<file path="config.mk">
export PLATFORM = asap7
export DESIGN_NAME = jmp_rvs
export DESIGN_NICKNAME = d
export VERILOG_FILES = /design/src/rtl/jmp_rvs.sv
export SDC_FILE = /design/constraint.sdc
export NUM_CORES = 1
export LEC_CHECK = 0
export ABC_AREA = 0
export BUFFER_PORTS_ARGS = -buffer_cell BUFx2_ASAP7_75t_R
export CAP_MARGIN = 5
export CORE_UTILIZATION = 44
export CORNER = TC
export DETAILED_ROUTE_END_ITERATION = 8
export GPL_TIMING_DRIVEN = 0
export PLACE_DENSITY = 0.61
export SLEW_MARGIN = 20
export SYNTH_ARGS = -nofsm -noshare
export SYNTH_HDL_FRONTEND = slang
export SYNTH_SLANG_ARGS = --single-unit
</file>
<file path="constraint.sdc">
# times in ps, capacitances in fF
create_clock -name clk -period 1580 [get_ports clk]
set_input_delay 158 -clock clk [delete_from_list [all_inputs] [get_ports clk]]
set_output_delay 158 -clock clk [all_outputs]
set_load 5 [all_outputs]
</file>
<file path="src/rtl/jmp_rvs.sv">
// jmp_rvs: in-order reservation station feeding the branch/jump unit.
// Holds dispatched branch/JAL/JALR ops in a circular FIFO, snoops the CDB
// to wake up missing operands, and issues only from the head.
// Optional build macro: JMP_RVS_DISP_BYPASS_EN (capture a same-cycle CDB
// broadcast at dispatch instead of stalling dispatch for that cycle).
module jmp_rvs #(
  parameter int TAG_W     = 4,
  parameter int ROB_DEPTH = 16,
  parameter int ROB_PTR_W = $clog2(ROB_DEPTH),
  parameter int DEPTH     = 4,
  parameter int PTR_W     = $clog2(DEPTH),
  parameter int OPC_W     = 4
) (
  input  logic                 clk,
  input  logic                 rst,
  input  logic                 disp_req,
  output logic                 disp_rdy,
  input  logic [OPC_W-1:0]     disp_opc,
  input  logic                 disp_src1_rdy,
  input  logic [TAG_W-1:0]     disp_src1_tag,
  input  logic [31:0]          disp_src1_val,
  input  logic                 disp_src2_rdy,
  input  logic [TAG_W-1:0]     disp_src2_tag,
  input  logic [31:0]          disp_src2_val,
  input  logic [11:0]          disp_offset,
  input  logic [TAG_W-1:0]     disp_tag,
  input  logic [ROB_PTR_W-1:0] disp_inst_id,
  input  logic                 cdb_req,
  input  logic [TAG_W-1:0]     cdb_tag,
  input  logic [31:0]          cdb_wdata,
  input  logic                 flush,
  output logic                 iss_req,
  input  logic                 iss_rdy,
  output logic [OPC_W-1:0]     iss_opc,
  output logic [31:0]          iss_src1,
  output logic [31:0]          iss_src2,
  output logic [11:0]          iss_offset,
  output logic [TAG_W-1:0]     iss_tag,
  output logic [ROB_PTR_W-1:0] iss_inst_id,
  output logic [PTR_W:0]       occupancy
);

  // Pointers carry an extra wrap bit so full and empty are distinguishable.
  logic [PTR_W:0]         wptr_reg, rptr_reg;
  logic [PTR_W-1:0]       wr_idx, head_idx;

  logic [DEPTH-1:0]       valid_reg, s1_rdy_reg, s2_rdy_reg;
  logic [TAG_W-1:0]       s1_tag_reg [DEPTH];
  logic [TAG_W-1:0]       s2_tag_reg [DEPTH];
  logic [31:0]            s1_val_reg [DEPTH];
  logic [31:0]            s2_val_reg [DEPTH];
  logic [OPC_W-1:0]       opc_reg    [DEPTH];
  logic [11:0]            offset_reg [DEPTH];
  logic [TAG_W-1:0]       tag_reg    [DEPTH];
  logic [ROB_PTR_W-1:0]   inst_id_reg[DEPTH];

  logic                   full, accept, pop, cdb_live;
  logic                   disp_hit1, disp_hit2, cap1, cap2;
  logic                   new_s1_rdy, new_s2_rdy;
  logic [31:0]            new_s1_val, new_s2_val;
  logic [DEPTH-1:0]       wake1, wake2, wr_sel, pop_sel;

  assign wr_idx    = wptr_reg[PTR_W-1:0];
  assign head_idx  = rptr_reg[PTR_W-1:0];
  assign full      = (wr_idx == head_idx) && (wptr_reg[PTR_W] != rptr_reg[PTR_W]);
  assign occupancy = wptr_reg - rptr_reg;

  // Tag 0 is x0 and never carries a real result, so it never wakes anything.
  assign cdb_live  = cdb_req && (cdb_tag != '0);
  assign disp_hit1 = !disp_src1_rdy && cdb_live && (disp_src1_tag == cdb_tag);
  assign disp_hit2 = !disp_src2_rdy && cdb_live && (disp_src2_tag == cdb_tag);

`ifdef JMP_RVS_DISP_BYPASS_EN
  // The broadcast is captured into the new entry directly.
  assign cap1     = disp_hit1;
  assign cap2     = disp_hit2;
  assign disp_rdy = !full;
`else
  // Without capture, an op that would miss the live broadcast is held off
  // one cycle; on retry the dispatcher sees the value as ready.
  assign cap1     = 1'b0;
  assign cap2     = 1'b0;
  assign disp_rdy = !full && !(disp_req && (disp_hit1 || disp_hit2));
`endif

  assign new_s1_rdy = disp_src1_rdy || cap1;
  assign new_s2_rdy = disp_src2_rdy || cap2;
  assign new_s1_val = cap1 ? cdb_wdata : disp_src1_val;
  assign new_s2_val = cap2 ? cdb_wdata : disp_src2_val;

  assign accept = disp_req && disp_rdy && !flush;

  // Only the head may issue; a waiting head blocks all younger ops.
  assign iss_req     = valid_reg[head_idx] && s1_rdy_reg[head_idx] && s2_rdy_reg[head_idx];
  assign pop         = iss_req && iss_rdy;
  assign iss_opc     = opc_reg[head_idx];
  assign iss_src1    = s1_val_reg[head_idx];
  assign iss_src2    = s2_val_reg[head_idx];
  assign iss_offset  = offset_reg[head_idx];
  assign iss_tag     = tag_reg[head_idx];
  assign iss_inst_id = inst_id_reg[head_idx];

  // Per-entry wakeup, write-select and pop-select decode.
  for (genvar gi = 0; gi < DEPTH; gi++) begin : g_ent
    assign wake1[gi]   = valid_reg[gi] && !s1_rdy_reg[gi] && cdb_live && (s1_tag_reg[gi] == cdb_tag);
    assign wake2[gi]   = valid_reg[gi] && !s2_rdy_reg[gi] && cdb_live && (s2_tag_reg[gi] == cdb_tag);
    assign wr_sel[gi]  = accept && (wr_idx == PTR_W'(gi));
    assign pop_sel[gi] = pop && (head_idx == PTR_W'(gi));
  end

  // Pointer update; flush rewinds both pointers to zero.
  always_ff @(posedge clk or posedge rst) begin
    if (rst) begin
      wptr_reg <= '0;
      rptr_reg <= '0;
    end else if (flush) begin
      wptr_reg <= '0;
      rptr_reg <= '0;
    end else begin
      if (accept) wptr_reg <= wptr_reg + (PTR_W + 1)'(1);
      if (pop)    rptr_reg <= rptr_reg + (PTR_W + 1)'(1);
    end
  end

  // Entry storage: write on accept, clear on pop, capture operands on wakeup.
  always_ff @(posedge clk or posedge rst) begin
    if (rst) begin
      valid_reg  <= '0;
      s1_rdy_reg <= '0;
      s2_rdy_reg <= '0;
      for (int i = 0; i < DEPTH; i++) begin
        s1_tag_reg[i]  <= '0;
        s2_tag_reg[i]  <= '0;
        s1_val_reg[i]  <= '0;
        s2_val_reg[i]  <= '0;
        opc_reg[i]     <= '0;
        offset_reg[i]  <= '0;
        tag_reg[i]     <= '0;
        inst_id_reg[i] <= '0;
      end
    end else if (flush) begin
      valid_reg <= '0;
    end else begin
      for (int i = 0; i < DEPTH; i++) begin
        if (wr_sel[i]) begin
          valid_reg[i]   <= 1'b1;
          s1_rdy_reg[i]  <= new_s1_rdy;
          s2_rdy_reg[i]  <= new_s2_rdy;
          s1_tag_reg[i]  <= disp_src1_tag;
          s2_tag_reg[i]  <= disp_src2_tag;
          s1_val_reg[i]  <= new_s1_val;
          s2_val_reg[i]  <= new_s2_val;
          opc_reg[i]     <= disp_opc;
          offset_reg[i]  <= disp_offset;
          tag_reg[i]     <= disp_tag;
          inst_id_reg[i] <= disp_inst_id;
        end else begin
          if (pop_sel[i]) valid_reg[i] <= 1'b0;
          if (wake1[i]) begin
            s1_rdy_reg[i] <= 1'b1;
            s1_val_reg[i] <= cdb_wdata;
          end
          if (wake2[i]) begin
            s2_rdy_reg[i] <= 1'b1;
            s2_val_reg[i] <= cdb_wdata;
          end
        end
      end
    end
  end

endmodule

</file>
==> results of run 1 <==
[through the flow]
step / setup TNS (ps) / cell area [µm²] / worst slack [ps] / power, µW
2_1_floorplan: 0 / 395 / 303 / 768
3_3_place_gp: -26841 / 419 / -133 / 841
3_5_place_dp: 0 / 423 / 970 / 839
4_1_cts: 0 / 434 / 955 / 1080
5_1_grt: 0 / 434 / 947 / 1110
6_report: 0 / 434 / 955 / 1080
[power breakdown]
group	switching, µW	total (µW)	internal [µW]
logic	181	381	200
clock network	115	243	128
registers	58.2	456	398
[layer usage]
metal / vias up / GRT usage / wire length (µm)
M5: 4 / 0.0320 / 440
M2: 17727 / 0.344 / 4320
M3: 2857 / 0.311 / 6100
M6: 0 / 0 / 4
M1: 10434 / - / -
M7: - / 0 / 0
M4: 331 / 0.0396 / 1550
[cell usage after synthesis (all sizes together) (8+ instances only)]
| cell | instances |
|---|---|
| BUF | 262 |
| OAI21 | 42 |
| AND2 | 99 |
| XNOR2 | 11 |
| AND5 | 9 |
| AND3 | 105 |
| DFFASRHQN | 402 |
| INV | 272 |
| NAND2 | 93 |
| OR4 | 8 |
| XOR2 | 34 |
| OA21 | 294 |
| AO21 | 309 |
| AOI21 | 68 |
| OR3 | 384 |
| OA211 | 92 |
| NOR2 | 158 |
| OR2 | 41 |
| OA31 | 96 |
[cell usage in the layout (no fill, tap or decap), types with 41 or more instances in the layout]
| cell | count |
|---|---|
| AO21x1 | 309 |
| AND3x1 | 104 |
| BUFx3 | 47 |
| NAND2x1 | 93 |
| OA211x2 | 92 |
| AOI21x1 | 68 |
| OR2x2 | 41 |
| OA21x2 | 294 |
| OAI21x1 | 42 |
| NOR2x1 | 154 |
| OR3x1 | 384 |
| AND2x2 | 99 |
| INVx1 | 270 |
| TIEHIx1 | 402 |
| BUFx2 | 415 |
| OA31x2 | 96 |
| DFFASRHQNx1 | 402 |
[worst min-delay path by stage]
stage | start | to | depth (start not counted)
after floorplan | inst_id_reg[0] | inst_id_reg[0] | 2
after global placement | offset_reg[38] | offset_reg[38] | 2
after detailed placement | opc_reg[1] | opc_reg[1] | 2
after CTS | flush | wptr_reg[1] | 2
after global routing | flush | wptr_reg[1] | 2
final | offset_reg[4] | offset_reg[4] | 2
[area by class of cell]
cell class	instances	area, µm²	share of cell area
buffer	262	22.7	0.0524
clock buffer	40	9.65	0.0223
clock inverter	5	0.714	0.00165
inverter	272	12.0	0.0276
multi-input combinational	1856	190	0.438
sequential	402	152	0.351
tap	271	7.90	0.0182
tie	402	17.6	0.0406
timing repair buffer	241	20.7	0.0478
[worst min-delay path, cell delays in order (launching register included)]
cell and delay (ps):
DFFASRHQNx1 53, INVx1 11, OA21x2 24
[logic make-up after synthesis]
logic type,Yosys count,share of synthesized area
AOI/OAI and AO/OA,906,0.272
and+or+nand+nor,904,0.212
buffers and inverters,534,0.0919
DFF,402,0.404
xor gates and xnor gates,45,0.0192
adders and majority gates,1,0.000541
other,1,0.000116
==> metrics list, run 1 <==
* Outcome: finished, final reports clean
- Final Setup Violations: 0
* Number of port buffers: roughly 230
* First-pass GRT wire length: 17.6 mm
* Transition time at the pin with the least slew margin: 158 ps
- Top-area cell type share of the netlist area: 0.404
- For this run, the post-layout net count is approximately 3600.
- The count of pins over their slew limit came to 0.
* Cell count after synthesis: around 2800
* Cell family contributing the most delay on the critical path: buffers and inverters
* Count of vias placed by the detailed router: around 31000
- After synthesis, the netlist uses 36 different library cells.
* Sort of element at the start of the critical path: register
- Layout cell share with drive strength beyond 1: 0.351
- For the worst setup path, the data required time is approximately 1400 ps.
- Mean post-synth cell area: 0.135 µm²
- Routability-driven placement finished with a final weighted congestion of slightly above 0.6.
* Via density: roughly 8.4
- On the final layout, the worst clock skew is 13.6 ps.
- After clock tree synthesis, the flow added hold-fix buffers numbering 0.
- Drt total wl: between 10 and 15 mm
- Critical path startpoint: rptr_reg[1]
- For this design the ratio of total power to cell area is roughly 2500 nW/µm².
* Crit path depth: 7
* Total of flip-flops plus latches after synthesis: 402
* Initial core utilization: 0.443
* Overall die area: 978 µm²
- End point of the critical path: iss_src1[22]
* Type of the most critical hold path: register to register
* Capturing point of the worst reg2reg path: s1_val_reg[43]
- The worst-case IR drop observed on VDD is 1.16 mV.
- In this run the post-CTS setup repair buffer count came out at 0.
- Critical path type: register to output pin
- Final Hold Viols: 0
* Endpoint arrival time on the critical path: 467 ps
- Across the run, the number of max-cap violations was 0.
* Final core utilization: 0.509
* Total instance count after detailed placement: 3706
* Max Fanout on Critical Path: 10
* Number of buffers on the longest clock path: 3
- Depth of the worst register-to-register path: 8
- Among the stages of the critical path, the cell type that occurs most often is BUFx2.
* Final worst-path cycle share: 0.396
- Clock transition at the register clock pins on the worst setup and hold paths after CTS: 19 ps
* Area growth from synthesis to final layout: 15.0%
- CTS built an H-tree with a depth of 1.
* Crit end category: output pin
- DRC violation count after routing: 0
- The die is around 31 µm tall.
- Ports placed on the boundary: roughly 230
- 1st-iter DRT viols: just over 900
- After the flow finishes, the layout carries non-filler instances totaling around 3800.
* Worst path cell trace: BUFx2 -> BUFx2 -> BUFx2 -> NAND2x1 -> OA211x2 -> AO21x1 -> BUFx2
- Hold timing on the final database bottoms out at a slack of just over 70 ps.
- After detailed routing, the average wire length per cell comes to about 3.3 µm.
* Final critical path time including I/O delays and setup: around 620 ps
- The tree is rooted in a BUFx8.
* Sequential share of the synthesized area: 0.404
* Final-layout fill cell count: 4629
* Maximum clock frequency: 1600 MHz
- Entering global routing, the biggest net connects 46 pins.
- Estimated wirelength of the detail-placed design: 9.12 mm
- Resized Gates After CTS: 0
- TritonCTS clock tree: done
* Cell taking the most area after synthesis: DFFASRHQNx1
- After floorplanning, the core was divided into roughly 110 placement rows.
- On the critical path, the stage with the largest delay is an instance of DFFASRHQNx1.
- First-pass iteration count of the detailed router: 6
- Insertion delay to the later sink of the worst-skew pair: roughly 100 ps
* Global route overflow: 0
- Final antenna diode count: 0
* Top post-synthesis cells by area: DFFASRHQNx1, OR3x1, OA21x2
* Total global-route track usage: 0.149
- Leakage power figure: approximately 0.34 µW
- Remaining number of nets flagged by the antenna check after routing: 0
* Die X: ~31 µm
- The worst pin sits at a relative slew slack of 0.505.
- Number of buffers added by the clock tree synthesis step: 25
* Combined area of all synthesized cells: 377 µm²
* Placeable Area: 852 µm²
* Fraction of synthesis flops using an asynchronous set or reset pin: 1.00
- Setup repair after global routing left no endpoint under its margin.
- R2R setup slack: roughly 1200 ps
* Number of global-route vias before repair: 27528
* Clock sink total: approximately 400
* Delay of the slowest cell on the worst path: slightly above 70 ps
- The startpoint identified for the worst register-to-register timing path is wptr_reg[1].
- For this run, the number of Yosys warnings is 1.
* Number of buffer and inverter stages on the critical path: 4
* Predominant post-synthesis flop cell: DFFASRHQNx1
Note: power is estimated with default switching activity, not from simulation.
==> inputs of run 2 (changes only) <==
Settings changed: ABC_AREA 0 to 1, PLACE_DENSITY 0.61 to 0.63.
Clock period 1580 ps to 549 ps, I/O delays scaled along.
==> run 2 against run 1 <==
Net effect:
- worst setup slack got worse by 920 ps
- wire length decreased by 12%
- flip-flop and latch count unchanged
- largest cell class unchanged
- design area increased by 1.7%
- via count decreased by 8.0%
- register-to-register slack got worse by 1100 ps
- worst hold slack got worse by 68 ps
- largest power group is now combinational logic
- clock skew decreased by 2.7 ps
==> metrics list, run 2 <==
- Depth of the worst hold-timing path: 3
* Final-layout fill cell count: roughly 4900
- Cell count after synthesis: 2823
- Clock transition at the register clock pins on the worst setup and hold paths after CTS: 17 ps
- Number of buffers added by the clock tree synthesis step: 24
- Cell occurring most often along the worst timing path: BUFx2
- Count of vias placed by the detailed router: ~29000
- Cell with the biggest individual delay on the critical path: DFFASRHQNx1
* Number of port buffers: around 200
* Dominant cell by count in the synthesized netlist: INVx1
- Row Count: 108
* Final Setup Violations: 0
- Area of placed instances: roughly 420 µm²
- Overall die area: slightly below 1000 µm²
- Measured against its own limit, the worst slew margin works out to 0.245.
* Total of flip-flops plus latches after synthesis: around 400
- Sink of the worst hold path: s2_tag_reg[9]
- Final critical path time including I/O delays and setup: roughly 520 ps
- Endpoint arrival time on the critical path: 463 ps
* Initial core utilization: 0.442
- Root buffer selected by CTS: BUFx8
* Min-delay src: disp_src2_tag[1]
* Final antenna diode count: 0
* Predominant post-synthesis flop cell: DFFASRHQNx1
- Estimated wirelength of the detail-placed design: a little under 8 mm
- After synthesis, the share of flip-flops with an asynchronous set or reset is 1.00.
- Total of warnings raised by yosys: 1
* H-tree level count: 1
* Commonest non-fill, non-tap cell in the layout: BUFx2
- Maximum vdd ir drop: roughly 3.4 mV
- The setup path with the least slack is of type register to output pin.
- TritonCTS built the clock tree.
- First-pass GRT wire length: roughly 16 mm
- Delay of the slowest cell on the worst path: between 80 and 90 ps
- Outcome: finished, final reports clean
- Die X: between 30 and 40 µm
* Wire per inst: 2.81 µm
* Switching portion of total power: 0.409
* Total global-route track usage: 0.133
- Top library cells by usage in the layout, fill and taps aside: BUFx2, INVx1, DFFASRHQNx1, TIEHIx1, NAND2x1
- The share of total power dissipated in sequential elements is 0.359.
- Relative to the synthesized area, the layout overhead comes to 17.0%.
- 1st-iter DRT viols: 550
- After synthesis the cells add up to 377 µm².
- The worst setup path is launched from a register.
* Crit end category: output pin
- The first TritonRoute pass finished after 4 iterations.
- Mean post-synth cell area: approximately 0.13 µm²
* Setup TNS: 0 ps
- Via density: between 7 and 8
- DRC violation count after routing: 0
- Ports placed on the boundary: 233
* Transition time at the pin with the least slew margin: between 200 and 250 ps
- Top-area cell type share of the netlist area: 0.404
* Global route overflow: 0
- Placeable Area: approximately 850 µm²
- The critical path goes through INVx1 -> NOR2x2 -> BUFx2 -> BUFx2 -> AO221x1 -> BUFx2.
- The count of pins over their slew limit was 0.
- The endpoint identified for the worst register-to-register timing path is s2_val_reg[64].
* Final total power: between 4000 and 5000 µW
* RSZ-0062 raised after global routing: no
- Share of power burned in the clock network: 0.157
- Cell taking the most area after synthesis: DFFASRHQNx1
* Clock sink total: approximately 400
* Post-layout nets: 3760
- Die boundary height: 31.3 µm
- Power share of the combinational group: 0.484
- Layout cell share with drive strength beyond 1: 0.191
- Worst EP required: ~500 ps
* Drt total wl: approximately 11 mm
- Depth of the worst register-to-register path: 10
- By count the netlist is led by INVx1, DFFASRHQNx1, NAND2x1.
- Counting along the longest clock path gives a buffer depth of 3.
- The number of hold violations in the final report is 0.
- Entering global routing, the biggest net connects 100 pins.
- Cell family contributing the most delay on the critical path: buffers and inverters
- Routability congestion estimate from global placement: around 0.6
- Final worst-path cycle share: 0.943
- Number of buffer and inverter stages on the critical path: 4
- Final worst clock skew: between 10 and 15 ps
- Reg-to-reg startpoint: wptr_reg[1]
* Final standard cell area without fillers: between 400 and 500 µm²
- Summed over all nets, the switching power comes to around 1800 µW.
* Top post-synthesis cells by area: DFFASRHQNx1, NAND2x1, AOI21x1
- Across the run, the number of max-cap violations was 0.
* Maximum clock frequency: 1930 MHz
- Number of global-route vias before repair: 25120
- The internal portion of the total power is ~2500 µW.
* Insertion delay to the later sink of the worst-skew pair: around 100 ps
* Leakage power figure: 0.287 µW
- The count of nets left with antenna violations once routing finished came out at 0.
- For this run, the register share of the synthesized area comes to 0.404.
- Max Fanout on Critical Path: 10
* Count of cell types in the netlist: 31
- For this design the ratio of total power to cell area is between 9000 and 10000 nW/µm².
- R2R setup slack: between 80 and 90 ps
- The min-delay analysis places its worst path in the category primary input to register.
run 2: changes by cell type after synthesis, moves of 92 or more:
cell     before  now
AO22x1        0   97
OA31x2       96    0
AO21x1      309  138
NOR2x1      154  336
AOI21x1      68  258
AND2x2       99    3
OA21x2      294    0
NAND2x1      93  359
OR3x1       384   13
AND3x1      104    4
OA211x2      92    0
OAI21x1      42  237
INVx1       271  469
run 2: how the worst max path moves through the flow:
stage	from	to	slack, ps	depth (start not counted)
6_report	rptr_reg[1]	iss_inst_id[2]	31	6
5_1_grt	rptr_reg[0]	iss_src2[27]	17	7
4_1_cts	rptr_reg[1]	iss_offset[10]	9	6
3_5_place_dp	cdb_tag[3]	s1_val_reg[101]	98	13
3_3_place_gp	rst	s2_val_reg[110]	-54	2
2_1_floorplan	rst	inst_id_reg[0]	131	1
run 2: logic make-up (layout without fill, tap and decap cells):
kind of cell,count (synthesis),after routing,synth area share
AOI/OAI and AO/OA,864,864,0.271
and+or+nand+nor,810,810,0.206
buffers and inverters,711,1123,0.104
DFF,402,402,0.404
xor gates and xnor gates,34,34,0.0145
adders and majority gates,1,1,0.000542
other,1,402,0.000116
run 2: final cells by class:
cell class              count  area, µm²  share of cell area
well taps                 271       7.90              0.0179
inverters                 477       21.1              0.0479
clock inverters             6      0.467             0.00106
clock buffers              37       9.29              0.0211
tie cells                 402       17.6              0.0399
plain buffers             234       18.3              0.0415
multi-input cells        1709        185               0.420
repair buffers            369       28.7              0.0651
flip-flops and latches    402        152               0.345
run 2: power groups by stage:
stage | sequential, µW | clock (µW) | combinational, µW
6_report | 1540 | 675 | 2080
5_1_grt | 1560 | 704 | 2180
4_1_cts | 1540 | 679 | 2080
3_5_place_dp | 1560 | 0 | 2040
3_3_place_gp | 1570 | 0 | 2030
2_1_floorplan | 1550 | 0 | 1610
run 2: what timing repair did:
action | 4_1_cts | 5_1_grt
hold buffers | 162 | 4
setup buffers | 0 | 0
gates resized for setup | 0 | 1
endpoints found under the hold margin | 379 | 4
setup endpoints to repair | 0 | 10
run 2: per-stage QoR:
stage | util | instances | hold WS [ps] | setup WS [ps]
after floorplan | - | 3224 | 55.3 | 131
after CTS | 0.517 | 3903 | 0.0181 | 8.83
after global routing | 0.518 | 3907 | 0.331 | 17.3
after global placement | 0.489 | 3693 | 56.9 | -54.5
after detailed placement | 0.492 | 3698 | 57.5 | 98.5
final | 0.518 | 3907 | 4.42 | 31.1
run 2: worst register-to-register path: stages, from the launching register on:
cell,delay [ps]
DFFASRHQNx1,69
BUFx2,35
INVx1,16
NOR2x1,34
INVx1,77
NOR2x2,64
INVx2,28
BUFx2,52
OAI21x1,29
AOI21x1,15
BUFx2,20
run 2: metal layers:
metal	GRT usage	routed length (µm)
M2	0.323	4060
M3	0.274	5380
M4	0.0314	1230
M5	0.0204	288
M6	0	1
M7	0	0
